==> src/rtl/note_tx_pkg.sv <==
// Shared definitions for the note frame transmitter.
//   tx_state_t        : frame FSM states
//   SYNC_BYTE_DEFAULT : default first byte of every frame
//   FRAME_LEN_BASE    : bytes per frame without the checksum byte
//   note_t            : queued note event (tone 8 bits + duration 16 bits)
// Optional feature macro: NOTE_TX_CHECKSUM_EN (adds the checksum helper).
package note_tx_pkg;

  typedef enum logic [2:0] {
    StIdle,
    StLoad,
    StStrobe,
    StWaitRise,
    StWaitFall
  } tx_state_t;

  localparam logic [7:0] SYNC_BYTE_DEFAULT = 8'hA5;
  localparam int unsigned FRAME_LEN_BASE = 4;

  typedef struct packed {
    logic [7:0]  tone;
    logic [15:0] dur;
  } note_t;

`ifdef NOTE_TX_CHECKSUM_EN
  function automatic logic [7:0] note_checksum(input note_t n);
    return n.tone ^ n.dur[15:8] ^ n.dur[7:0];
  endfunction
`endif

endpackage

==> src/rtl/note_fifo.sv <==
// Synchronous first-word-fall-through FIFO for note events.
// Ports:
//   clk, rst       : clock, asynchronous active-high reset
//   push, wdata    : write request and data (ignored when full)
//   pop            : read request (ignored when empty); rdata shows the head entry
//   full, empty    : status flags
//   level          : number of stored entries
// DEPTH must be a power of two so the pointers wrap naturally.
module note_fifo #(
  parameter int unsigned DEPTH = 4,
  parameter int unsigned WIDTH = 24
) (
  input  logic                     clk,
  input  logic                     rst,
  input  logic                     push,
  input  logic [WIDTH-1:0]         wdata,
  input  logic                     pop,
  output logic [WIDTH-1:0]         rdata,
  output logic                     full,
  output logic                     empty,
  output logic [$clog2(DEPTH):0]   level
);

  localparam int unsigned AW = $clog2(DEPTH);

  logic [WIDTH-1:0] mem [DEPTH];
  logic [AW:0]      wr_ptr;
  logic [AW:0]      rd_ptr;
  logic             do_push;
  logic             do_pop;

  // Pointers carry one extra bit so full and empty are distinguishable.
  assign level   = wr_ptr - rd_ptr;
  assign full    = (level == (AW + 1)'(DEPTH));
  assign empty   = (level == '0);
  assign do_push = push && !full;
  assign do_pop  = pop && !empty;
  assign rdata   = mem[rd_ptr[AW-1:0]];

  always_ff @(posedge clk) begin
    if (do_push) begin
      mem[wr_ptr[AW-1:0]] <= wdata;
    end
  end

  always_ff @(posedge clk or posedge rst) begin
    if (rst) begin
      wr_ptr <= '0;
      rd_ptr <= '0;
    end else begin
      if (do_push) wr_ptr <= wr_ptr + 1'b1;
      if (do_pop)  rd_ptr <= rd_ptr + 1'b1;
    end
  end

endmodule

==> src/rtl/note_frame_tx.sv <==
// Note frame transmitter: queues note events and sends each one to a UART
// transmitter as the byte frame SYNC_BYTE, tone, dur[15:8], dur[7:0]
// (plus a checksum byte tone ^ dur[15:8] ^ dur[7:0] when the macro
// NOTE_TX_CHECKSUM_EN is defined).
// Ports:
//   sys_clk, sys_rst         : clock, asynchronous active-high reset
//   note_valid/ready         : event handshake; note_ready is high when not full
//   note_tone, note_dur      : event payload
//   send_en, send_data       : one-cycle byte strobe and held byte to the UART
//   tx_busy                  : UART busy flag
//   fifo_level               : number of queued events
//   frame_done               : one-cycle pulse after the last byte of a frame
//   idle                     : FSM idle and FIFO empty
module note_frame_tx
  import note_tx_pkg::*;
#(
  parameter int unsigned FIFO_DEPTH   = 4,
  parameter logic [7:0]  SYNC_BYTE    = SYNC_BYTE_DEFAULT,
  parameter int unsigned RISE_TIMEOUT = 4
) (
  input  logic                          sys_clk,
  input  logic                          sys_rst,
  input  logic                          note_valid,
  output logic                          note_ready,
  input  logic [7:0]                    note_tone,
  input  logic [15:0]                   note_dur,
  output logic                          send_en,
  output logic [7:0]                    send_data,
  input  logic                          tx_busy,
  output logic [$clog2(FIFO_DEPTH):0]   fifo_level,
  output logic                          frame_done,
  output logic                          idle
);

`ifdef NOTE_TX_CHECKSUM_EN
  localparam int unsigned FRAME_LEN = FRAME_LEN_BASE + 1;
`else
  localparam int unsigned FRAME_LEN = FRAME_LEN_BASE;
`endif
  localparam logic [2:0] LAST_IDX = 3'(FRAME_LEN - 1);
  localparam int unsigned CW = (RISE_TIMEOUT > 1) ? $clog2(RISE_TIMEOUT) : 1;
  localparam logic [CW-1:0] RISE_LAST = CW'(RISE_TIMEOUT - 1);

  tx_state_t     state;
  note_t         frame;
  note_t         fifo_rdata;
  note_t         fifo_wdata;
  logic [2:0]    byte_idx;
  logic [CW-1:0] rise_cnt;
  logic [7:0]    cur_byte;
  logic          fifo_full;
  logic          fifo_empty;
  logic          fifo_push;
  logic          fifo_pop;

  assign fifo_wdata = '{tone: note_tone, dur: note_dur};
  assign note_ready = !fifo_full;
  assign fifo_push  = note_valid && note_ready;
  // The frame register is loaded on the same edge the head entry is popped.
  assign fifo_pop   = (state == StIdle) && !fifo_empty;
  assign idle       = (state == StIdle) && fifo_empty;

  note_fifo #(
    .DEPTH (FIFO_DEPTH),
    .WIDTH ($bits(note_t))
  ) u_fifo (
    .clk   (sys_clk),
    .rst   (sys_rst),
    .push  (fifo_push),
    .wdata (fifo_wdata),
    .pop   (fifo_pop),
    .rdata (fifo_rdata),
    .full  (fifo_full),
    .empty (fifo_empty),
    .level (fifo_level)
  );

  always_comb begin
    cur_byte = SYNC_BYTE;
    case (byte_idx)
      3'd1:    cur_byte = frame.tone;
      3'd2:    cur_byte = frame.dur[15:8];
      3'd3:    cur_byte = frame.dur[7:0];
`ifdef NOTE_TX_CHECKSUM_EN
      3'd4:    cur_byte = note_checksum(frame);
`endif
      default: cur_byte = SYNC_BYTE;
    endcase
  end

  always_ff @(posedge sys_clk or posedge sys_rst) begin
    if (sys_rst) begin
      state      <= StIdle;
      frame      <= '0;
      byte_idx   <= '0;
      rise_cnt   <= '0;
      send_en    <= 1'b0;
      send_data  <= 8'h00;
      frame_done <= 1'b0;
    end else begin
      send_en    <= 1'b0;
      frame_done <= 1'b0;
      case (state)
        StIdle: begin
          if (!fifo_empty) begin
            frame    <= fifo_rdata;
            byte_idx <= '0;
            state    <= StLoad;
          end
        end
        StLoad: begin
          send_data <= cur_byte;
          state     <= StStrobe;
        end
        StStrobe: begin
          // A transmitter still busy from elsewhere holds the strobe back.
          if (!tx_busy) begin
            send_en  <= 1'b1;
            rise_cnt <= '0;
            state    <= StWaitRise;
          end
        end
        StWaitRise: begin
          // Give up waiting for busy after RISE_TIMEOUT cycles.
          if (tx_busy || (rise_cnt == RISE_LAST)) begin
            state <= StWaitFall;
          end else begin
            rise_cnt <= rise_cnt + 1'b1;
          end
        end
        StWaitFall: begin
          if (!tx_busy) begin
            if (byte_idx == LAST_IDX) begin
              byte_idx   <= '0;
              frame_done <= 1'b1;
              state      <= StIdle;
            end else begin
              byte_idx <= byte_idx + 3'd1;
              state    <= StLoad;
            end
          end
        end
        default: state <= StIdle;
      endcase
    end
  end

endmodule

==> config.mk <==
export PLATFORM = asap7
export DESIGN_NAME = note_frame_tx
export DESIGN_NICKNAME = d
export VERILOG_FILES = /design/src/rtl/note_tx_pkg.sv /design/src/rtl/note_fifo.sv /design/src/rtl/note_frame_tx.sv
export SDC_FILE = /design/constraint.sdc
export NUM_CORES = 1
export LEC_CHECK = 0
export BUFFER_PORTS_ARGS = -buffer_cell BUFx2_ASAP7_75t_R
export CORE_ASPECT_RATIO = 1.4
export CORE_MARGIN = 2.5
export CORE_UTILIZATION = 39
export CORNER = TC
export DETAILED_ROUTE_END_ITERATION = 10
export SLEW_MARGIN = 20
export SYNTH_ARGS = -nofsm -noshare
export SYNTH_HDL_FRONTEND = slang
export SYNTH_HIERARCHICAL = 1
export SYNTH_MINIMUM_KEEP_SIZE = 0
export SYNTH_SLANG_ARGS = --single-unit
==> constraint.sdc <==
# times in ps, capacitances in fF
create_clock -name sys_clk -period 530 [get_ports sys_clk]
set_input_delay 53 -clock sys_clk [delete_from_list [all_inputs] [get_ports sys_clk]]
set_output_delay 53 -clock sys_clk [all_outputs]
set_load 5 [all_outputs]
==> metrics, run 1 <==
DR WL/cell roughly 2.2 um; Cell Rows a little over 70; Vias just over 7000; DRC violations left 0; clk buf depth 2; Sum Neg Setup Slack 0 ps; htree depth 4; port bufs 42; Async SR Flop Fraction between 30% and 40%; pin count of the biggest net entering global routing 99; CTS resizes 0; detailed-router iteration count before antenna repair 4; io pins 43; gpl congestion around 0.54; first-pass GRT wire length between 3000 and 4000 um; clock latency on the worst-skew pair 86 ps; layout cell share with drive strength beyond 1 around 42%; Util after Layout between 40% and 50%; HPWL after DPL around 1400 um; Worst Path Required ~600 ps; Main synth FF type DFFHQNx1; Max Cap Viol 0; Setup violations, final 0; most common cell after layout, fill and taps aside OA211x2; Finished Layout Cells slightly above 1000; die width around 19 um; unrepaired setup endpoints after global routing no; post-synthesis cell count between 800 and 900; #FFs+latches synth approximately 140; Initial Util ~40%; Bufs and invs on worst path 4; Hold Vio Cnt, Final 0; vias in the first global route about 6300; post-DR vias/cell around 7; critical path type reg2reg; sequential area share after synthesis between 40% and 50%; most frequent cells in the layout OA211x2 (124), INVx1 (120), DFFHQNx1 (96); outcome finished, final reports clean; Num CTS Buffers 17; critical path cell sequence INVx2 > AND2x2 > FAx1 > XOR2x2 > XOR2x2 > INVx1 > AND2x2 > INVx3 > AND2x4 > AND3x4 > OAI21x1 > BUFx6f > AO21x2; final period utilization a little over 90%; Initial DRC Count 171; Nets approximately 890; Worst Skew ~6.5 ps; die area about 460 um2; Root Driver BUFx4; critical-path maximum fanout 25; placed insts between 900 and 1000; CTS tree built; GR Util All Layers under 10%; antenna diode count 0; hold slack approximately 13 ps; Clock Sinks between 100 and 150; Arr. time, crit path between 500 and 600 ps; FMAX roughly 2.1 GHz; Hold Crit Class in2async; antenna viol nets, final 0; total grt overflow 0; Slew HR around two fifths; slowest stage cell, crit path DFFASRHQNx1; Die Span Y between 20 and 25 um; pins over their slew limit 0; DRT Wirelength roughly 2200 um; nature of the critical path startpoint flop; Top delay family on crit path simple AND/OR/NAND/NOR gates; Worst-Margin Slew just under 200 ps; Unique masters post-synth 34; max incr delay on CP approximately 64 ps; clock-pin slew of the registers on the worst-case setup and hold paths around 15 ps; Worst setup EP type flop; Synth warnings 33; CORE AREA roughly 270 um2; Post-Syn Area between 100 and 150 um2; Tmin final approximately 490 ps; syn_area_per_cell about 0.13 um2; Area Growth Syn to Fin 9.63%
==> cell type report <==
| type | instances | area [um2] |
|---|---|---|
| tie | 48 | 2.10 |
| multi-input combinational | 471 | 48.7 |
| clock buffer | 26 | 4.72 |
| fill | 1403 | 150 |
| inverter | 124 | 5.50 |
| sequential | 144 | 46.2 |
| tap | 142 | 4.14 |
| clock inverter | 6 | 0.525 |
| timing repair buffer | 59 | 4.68 |
==> registers in the layout, indices dropped and copies added (netlist names) <==
register and flops:
send_en 1, byte_idx 3, u_fifo/wr_ptr 3, send_data 8, frame_done 1, rise_cnt 2
frame 24, u_fifo/rd_ptr 3, u_fifo/mem 96, state 3
==> routing by layer <==
| layer | vias to the layer above | GRT usage (%) | wire length, um |
|---|---|---|---|
| M1 | 2813 | - | - |
| M2 | 4002 | 11.9 | 860 |
| M3 | 293 | 11.9 | 1150 |
| M4 | 38 | 1.77 | 153 |
| M5 | 0 | 1.30 | 38 |
| M6 | 0 | 0 | 0 |
| M7 | - | 0 | 0 |
==> final timing paths <==
kind / start / end / slack, ps / cells after the start
worst max register to register: u_fifo/rd_ptr[0]$_DFFE_PP0P_ / u_fifo/mem[3][17]$_DFFE_PP_ / 42 / 13
worst min register to register: send_data[4]$_DFFE_PP0P_ / send_data[4]$_DFFE_PP0P_ / 57 / 1
worst min-delay path: sys_rst / u_fifo/rd_ptr[2]$_DFFE_PP0P_ / 13 / 4
worst max-delay path: u_fifo/rd_ptr[0]$_DFFE_PP0P_ / u_fifo/mem[3][17]$_DFFE_PP_ / 42 / 13
min in group sys_clk: tx_busy / byte_idx[1]$_DFFE_PP0P_ / 20 / 4
max in group asynchronous: sys_rst / send_data[3]$_DFFE_PP0P_ / 460 / 4
==> synth_stat cells (7+ instances only) <==
| library cell | number | area share (%) |
|---|---|---|
| AND2x2 | 9 | 0.74 |
| AND3x1 | 10 | 0.82 |
| AO21x1 | 68 | 5.6 |
| AO21x2 | 89 | 8.5 |
| AOI22x1 | 7 | 0.96 |
| BUFx2 | 40 | 2.7 |
| BUFx3 | 8 | 0.66 |
| BUFx6f | 16 | 2.2 |
| DFFASRHQNx1 | 48 | 17 |
| DFFHQNx1 | 96 | 26 |
| INVx1 | 122 | 5.0 |
| NAND2x1 | 57 | 4.7 |
| NOR2x1 | 32 | 2.6 |
| OA211x2 | 124 | 14 |
| OA21x2 | 31 | 3.0 |
| OR3x1 | 14 | 1.2 |
==> per-stage QoR <==
stage               instance area (um2)  setup WS (ps)
finish                              117           42.3
global route                        117           23.0
CTS                                 117           38.2
detailed placement                  111           49.6
global placement                    111           53.3
floorplan                           109         -0.296
==> cell families after synthesis <==
| family | synth area share (%) |
|---|---|
| xor+xnor | 1.21 |
| buf+inv | 11.0 |
| fa+ha+maj | 0.192 |
| flops | 43.5 |
| other cells | 0.0823 |
| compound gates | 32.9 |
| simple gates | 11.2 |
==> worst min-delay path: cells and delay by family <==
| kind | cells | cell delay, ps |
|---|---|---|
| buf+inv | 4 | 75 |
==> timing repair <==
action,in CTS,in global routing
setup buffers,0,0
endpoints found under the hold margin,7,0
hold buffers,3,0
Power of run 1 is left out: the tool's default activity adds up to more than one toggle a clock period on the data nets, which glitch-free logic cannot reach.
==> run 2: changes to the inputs <==
--- a/config.mk
+++ b/config.mk
@@ -11,6 +11,7 @@
 export CORE_UTILIZATION = 39
 export CORNER = TC
 export DETAILED_ROUTE_END_ITERATION = 10
+export RECOVER_POWER = 100
 export SLEW_MARGIN = 20
 export SYNTH_ARGS = -nofsm -noshare
 export SYNTH_HDL_FRONTEND = slang
==> run 2 against run 1 <==
Via count shrank 0.56%; non-clock buffer count did not move; worst setup slack got worse by 8.2 ps; cell area decreased by 0.15%; core utilization decreased by 0.066 points; global-route usage unchanged; worst hold slack worse by 0.27 ps; critical path depth unchanged; flip-flop and latch count did not move; maximum frequency shrank 1.7%.
==> metrics, run 2 (synthesis gave the netlist of run 1 again) <==
Util after Layout 43.7% (-0.066 points); Slew HR 29.3% (-10 points); CORE AREA 266 um2 (unchanged); Nets 894 (unchanged); Worst Skew 6.50 ps (-0.0438 ps); port bufs 42 (unchanged); Arr. time, crit path 574 ps (+8 ps); total grt overflow 0 (unchanged); outcome finished, final reports clean; most frequent cells in the layout OA211x2 (124), INVx1 (122), DFFHQNx1 (96); critical path type reg2reg; Hold Vio Cnt, Final 0 (unchanged); DR WL/cell 2.16 um (-0.23%); hold slack 12.7 ps (-0.269 ps); clock-pin slew of the registers on the worst-case setup and hold paths 15 ps (about the same); Clock Sinks 144 (unchanged); Num CTS Buffers 17 (unchanged); io pins 43 (unchanged); pins over their slew limit 0 (unchanged); GR Util All Layers 5.57% (unchanged); Initial Util 40.0% (unchanged); pin count of the biggest net entering global routing 99 (unchanged); Cell Rows 71 (unchanged); most common cell after layout, fill and taps aside OA211x2; Max Cap Viol 0 (unchanged); R2R Setup Slk 34 ps (-8 ps); nature of the critical path startpoint flop; first-pass GRT wire length 3350 um (unchanged); Setup violations, final 0 (unchanged); Worst-Margin Slew 226 ps (+32.8 ps); Initial DRC Count 159 (-7.0%); die width 19.0 um (unchanged); DRC violations left 0 (unchanged); post-DR vias/cell 6.97 (-0.56%); vias in the first global route 6295 (unchanged); Final WS setup 34.1 ps (-8.20 ps); clk buf depth 2 (unchanged); Vias 7106 (-0.56%); Die Span Y 24.5 um (unchanged); Reg2Reg Depth 13 (unchanged); FMAX 2.02 GHz (-1.7%); clock latency on the worst-skew pair 86 ps (about the same); Worst Path Required 608 ps (about the same); critical-path maximum fanout 25 (unchanged); layout cell share with drive strength beyond 1 41.8% (-0.23 points); Largest register FFs 96 (unchanged); detailed-router iteration count before antenna repair 3 (-1); Reg-to-Reg End u_fifo/mem[3][17]$_DFFE_PP_; htree depth 4 (unchanged); Hold Crit Class in2async; Root Driver BUFx4; unrepaired setup endpoints after global routing no; Worst setup EP type flop; RR Startpoint u_fifo/rd_ptr[0]$_DFFE_PP0P_; final period utilization 93.6% (+1.5 points); antenna viol nets, final 0 (unchanged); antenna diode count 0 (unchanged); gpl congestion 0.539 (unchanged); Area Growth Syn to Fin 9.46%; CTS tree built; Tmin final 496 ps (+8.20 ps); die area 465 um2 (unchanged); DRT Wirelength 2200 um (-0.23%); HPWL after DPL 1430 um (unchanged); pre-CTS WS 49.6 ps (unchanged)
-- run 2: cell types whose count changed in the layout (fill, tap and decap cells not counted) --
cell    before  now
AND2x2       8    9
INVx2        3    2
INVx3        3    2
AND2x4       1    0
INVx1      120  122
BUFx2       48   53
BUFx3       11    6
-- run 2: how the worst max path moves through the flow --
stage / slack (ps) / startpoint / depth (start not counted) / to
2_1_floorplan: -0.3 / u_fifo/rd_ptr[0]$_DFFE_PP0P_ / 13 / u_fifo/mem[1][19]$_DFFE_PP_
3_3_place_gp: 53 / u_fifo/rd_ptr[0]$_DFFE_PP0P_ / 13 / u_fifo/mem[3][15]$_DFFE_PP_
3_5_place_dp: 50 / u_fifo/rd_ptr[0]$_DFFE_PP0P_ / 13 / u_fifo/mem[3][17]$_DFFE_PP_
4_1_cts: 38 / u_fifo/rd_ptr[0]$_DFFE_PP0P_ / 13 / u_fifo/mem[3][16]$_DFFE_PP_
5_1_grt: 15 / u_fifo/rd_ptr[0]$_DFFE_PP0P_ / 13 / u_fifo/mem[3][17]$_DFFE_PP_
6_report: 34 / u_fifo/rd_ptr[0]$_DFFE_PP0P_ / 13 / u_fifo/mem[3][17]$_DFFE_PP_
-- run 2: critical path, stage by stage, from the launching register on --
cell and delay (ps):
DFFASRHQNx1 64, INVx2 12, AND2x2 24, FAx1 21, XOR2x2 34, XOR2x2 63
INVx1 25, AND2x2 27, INVx1 10, AND2x2 29, AND3x4 49, OAI21x1 54
BUFx6f 42, AO21x2 28
-- run 2: routing by layer --
metal  global-route usage (%)  share of wire (%)  wire [um]
M2                       11.9                 39        864
M3                       11.9                 52       1150
M4                       1.77                6.8        150
M5                       1.30                1.7         38
M6                          0                  0          0
M7                          0                  0          0
-- run 2: timing repair --
action	CTS	global route
hold buffers	3	0
resized for setup	0	0
endpoints found under the hold margin	7	0
setup buffers	0	0
endpoints found under the setup margin	0	0
-- run 2: area by class of cell --
cell class | count | area (um2)
multi-input combinational | 471 | 48.6
timing repair buffer | 59 | 4.61
tap | 142 | 4.14
tie | 48 | 2.10
sequential | 144 | 46.2
inverter | 124 | 5.45
clock inverter | 6 | 0.525
fill | 1408 | 150
clock buffer | 26 | 4.72
-- run 2: through the flow --
stage          cells  setup TNS (ps)  area [um2]
6_report        1020               0         116
5_1_grt         1020               0         116
4_1_cts         1020               0         117
3_5_place_dp     985               0         111
3_3_place_gp     985               0         111
2_1_floorplan    852           -10.6         109
Power of run 2 is left out for the same reason.
==> run 3: changes to the inputs <==
--- a/config.mk
+++ b/config.mk
@@ -5,6 +5,7 @@
 export SDC_FILE = /design/constraint.sdc
 export NUM_CORES = 1
 export LEC_CHECK = 0
+export ABC_AREA = 1
 export BUFFER_PORTS_ARGS = -buffer_cell BUFx2_ASAP7_75t_R
 export CORE_ASPECT_RATIO = 1.4
 export CORE_MARGIN = 2.5
==> run 3 against run 2 <==
Area after synthesis increased by 14%; register-to-register slack improved by 7 ps; die area increased by 11%; clock-buffer cell count decreased by 6; via count increased by 6.8%; synthesized cell count increased by 17%; critical path type is now reg2out; critical endpoint is now idle.
==> metrics, run 3 <==
outcome finished, final reports clean; most frequent cells in the layout INVx1 (136), NAND2x1 (135), AO21x1 (122); antenna diode count 0 (unchanged); critical path type reg2out; die width 19.9 um (+5.1%); Setup crit start u_fifo/wr_ptr[0]$_DFFE_PP0P_; leakage power around 91 nW; Worst-Margin Slew 229 ps (+2.80 ps); Adder-Cell Fraction of Synth Area 0.168% (-0.024 points); Arr. time, crit path 439 ps (-135 ps); die area 516 um2 (+11%); Slew HR 28.5% (-0.87 points); Vias 7589 (+6.8%); Tmin final 492 ps (-3.52 ps); Root Driver BUFx4; commonest cells in the netlist INVx1 (142), NAND2x1 (135), AO21x1 (122); Initial DRC Count 112 (-30%); DR WL/cell 2.09 um (-3.3%); FMAX 2.03 GHz (+0.71%); Worst setup EP type output pin; first-pass GRT wire length 3760 um (+12%); Initial Util 39.9% (-0.043 points); Post-Syn Area 122 um2 (+14%); placed insts 1112 (+13%); Finished Layout Cells 1168 (+15%); Sum Neg Setup Slack 0 ps (unchanged); Cell Rows 76 (+7.0%); GR Util All Layers 5.77% (+0.20 points); port bufs 42 (unchanged); Synth warnings 33 (unchanged); clock-pin slew of the registers on the worst-case setup and hold paths 16 ps (about the same); DRC violations left 0 (unchanged); post-DR vias/cell 6.50 (-6.7%); post-synthesis xor/xnor area fraction 1.19% (-0.020 points); Area contributors post-synth DFFHQNx1 (23%), DFFASRHQNx1 (15%), NAND3x1 (13%); Compound-Gate Fraction of Synth Area 22.6% (-10 points); Reg2Reg Depth 14 (+1); RR Startpoint u_fifo/wr_ptr[0]$_DFFE_PP0P_; Setup violations, final 0 (unchanged); #FFs+latches synth 144 (unchanged); dominant cell type by area after synthesis DFFHQNx1; htree depth 4 (unchanged); Async SR Flop Fraction 33.3% (unchanged); CTS resizes 0 (unchanged); Num CTS Buffers 17 (unchanged); Max Cap Viol 0 (unchanged); Reg-to-Reg End u_fifo/mem[2][8]$_DFFE_PP_; vias in the first global route 7038 (+12%); Nets 1032 (+15%); Worst Skew 6.56 ps (+0.0572 ps); P per Cell Area 17000 nW/um2; gpl congestion 0.524 (-2.7%); most common cell after layout, fill and taps aside INVx1; fill cell count 1570 (+12%); Largest register FFs 96 (unchanged); critical-path maximum fanout 10 (-60%); clock latency on the worst-skew pair 87 ps (about the same); Hold Crit Class in2reg; antenna viol nets, final 0 (unchanged); Hold Vio Cnt, Final 0 (unchanged); detailed-router iteration count before antenna repair 3 (unchanged); largest family of logic cells by synthesized area simple AND/OR/NAND/NOR gates; sequential area share after synthesis 38.0% (-5.5 points); clk buf depth 2 (unchanged); syn_area_per_cell 0.129 um2 (-2.2%); total grt overflow 0 (unchanged); HPWL after DPL 1590 um (+11%); Clock Sinks 144 (unchanged); pin count of the biggest net entering global routing 77 (-22%); io pins 43 (unchanged); DRT Wirelength 2440 um (+11%); unrepaired setup endpoints after global routing no; post-synth top area share 23.0% (-3.3 points); CORE AREA 305 um2 (+15%); post-synthesis cell count 943 (+17%); Area Growth Syn to Fin 8.85%; nature of the critical path startpoint flop; Unique masters post-synth 32 (-5.9%); simple-gate portion of the synthesized area 27.1% (+16 points); worst IR drop on VDD about 10 mV; CP endpoint idle; pins over their slew limit 0 (unchanged); CTS tree built; Die Span Y 25.9 um (+5.5%); final period utilization 92.9% (-0.66 points); Main synth FF type DFFHQNx1; most frequent cell after synthesis INVx1; Worst Path Required 477 ps (-131 ps); layout cell share with drive strength beyond 1 15.3% (-27 points); R2R Setup Slk 42 ps (+7 ps)
-- run 3: changes by cell type after synthesis, moves of 33 or more --
cell	change
AO21x2	-88
NAND3x1	+98
NAND2x1	+78
OAI21x1	+108
BUFx2	+33
AO21x1	+54
OA211x2	-124
-- run 3: final cells by class --
class	count	area (um2)	area share (%)
Timing Repair Buffer	80	6.20	4.68
Sequential cell	144	46.2	34.9
Tap cell	152	4.43	3.35
Multi-Input combinational cell	567	62.1	46.9
Tie cell	48	2.10	1.59
Clock buffer	20	3.82	2.89
Clock inverter	12	1.02	0.771
Inverter	145	6.50	4.91
-- run 3: report_power, final --
group / total, W / internal, W / switching, W / leakage, nW
Sequential: 0.000667 / 0.000577 / 0.0000904 / 30.0
Clock: 0.000295 / 0.000158 / 0.000137 / 6.82
Combinational: 0.00129 / 0.000434 / 0.000857 / 54.0
Total: 0.00225 / 0.00117 / 0.00108 / 90.8
-- run 3: worst min-delay path by stage --
stage	cells past startpoint	slack (ps)	endpoint	start
6_report	3	5	u_fifo/mem[0][17]$_DFFE_PP_	note_tone[1]
5_1_grt	3	0.1	u_fifo/mem[0][17]$_DFFE_PP_	note_tone[1]
4_1_cts	3	0.5	u_fifo/mem[1][5]$_DFFE_PP_	note_dur[5]
3_5_place_dp	1	60	send_data[6]$_DFFE_PP0P_	send_data[6]$_DFFE_PP0P_
3_3_place_gp	1	60	send_data[6]$_DFFE_PP0P_	send_data[6]$_DFFE_PP0P_
2_1_floorplan	1	45	u_fifo/rd_ptr[0]$_DFFE_PP0P_	sys_rst
-- run 3: cell families after synthesis --
kind of cell	Yosys count
AOI/OAI and AO/OA	265
and+or+nand+nor	292
DFF	144
adders and majority gates	1
buffers and inverters	230
other	2
xor gates and xnor gates	9
-- run 3: metrics by stage --
step | area [um2] | total power [W] | hold slack, ps | utilization [%] | worst slack [ps]
2_1_floorplan | 124 | 0.00190 | 44.5 | - | 1.33
3_3_place_gp | 126 | 0.00197 | 59.6 | 41.3 | 66.9
3_5_place_dp | 126 | 0.00198 | 59.6 | 41.3 | 60.3
4_1_cts | 132 | 0.00227 | 0.524 | 43.3 | 17.5
5_1_grt | 132 | 0.00235 | 0.134 | 43.4 | 16.7
6_report | 132 | 0.00225 | 5.28 | 43.4 | 37.6
-- run 3: worst max-delay path, cell delays in order, from the launching register on --
cell and delay, ps:
DFFASRHQNx1 78, INVx1 33, NOR2x1 22, FAx1 29
XOR2x2 35, XOR2x2 41, NOR2x1 20, INVx2 26
NOR3x1 31, BUFx2 35
-- run 3: per-layer routing --
layer  vias up  GRT usage, %  wire (um)
M2        4264          12.8        992
M3         220          12.1       1260
M7           -             0          0
M4          38          1.69        139
M1        3067             -          -
M6           0             0          0
M5           0          1.36         46
-- run 3: repair_timing --
action	CTS	global route
setup endpoints to repair	0	1
endpoints found under the hold margin	63	11
setup buffers	0	1
hold buffers	17	6
(Power assumes the default switching activity.)
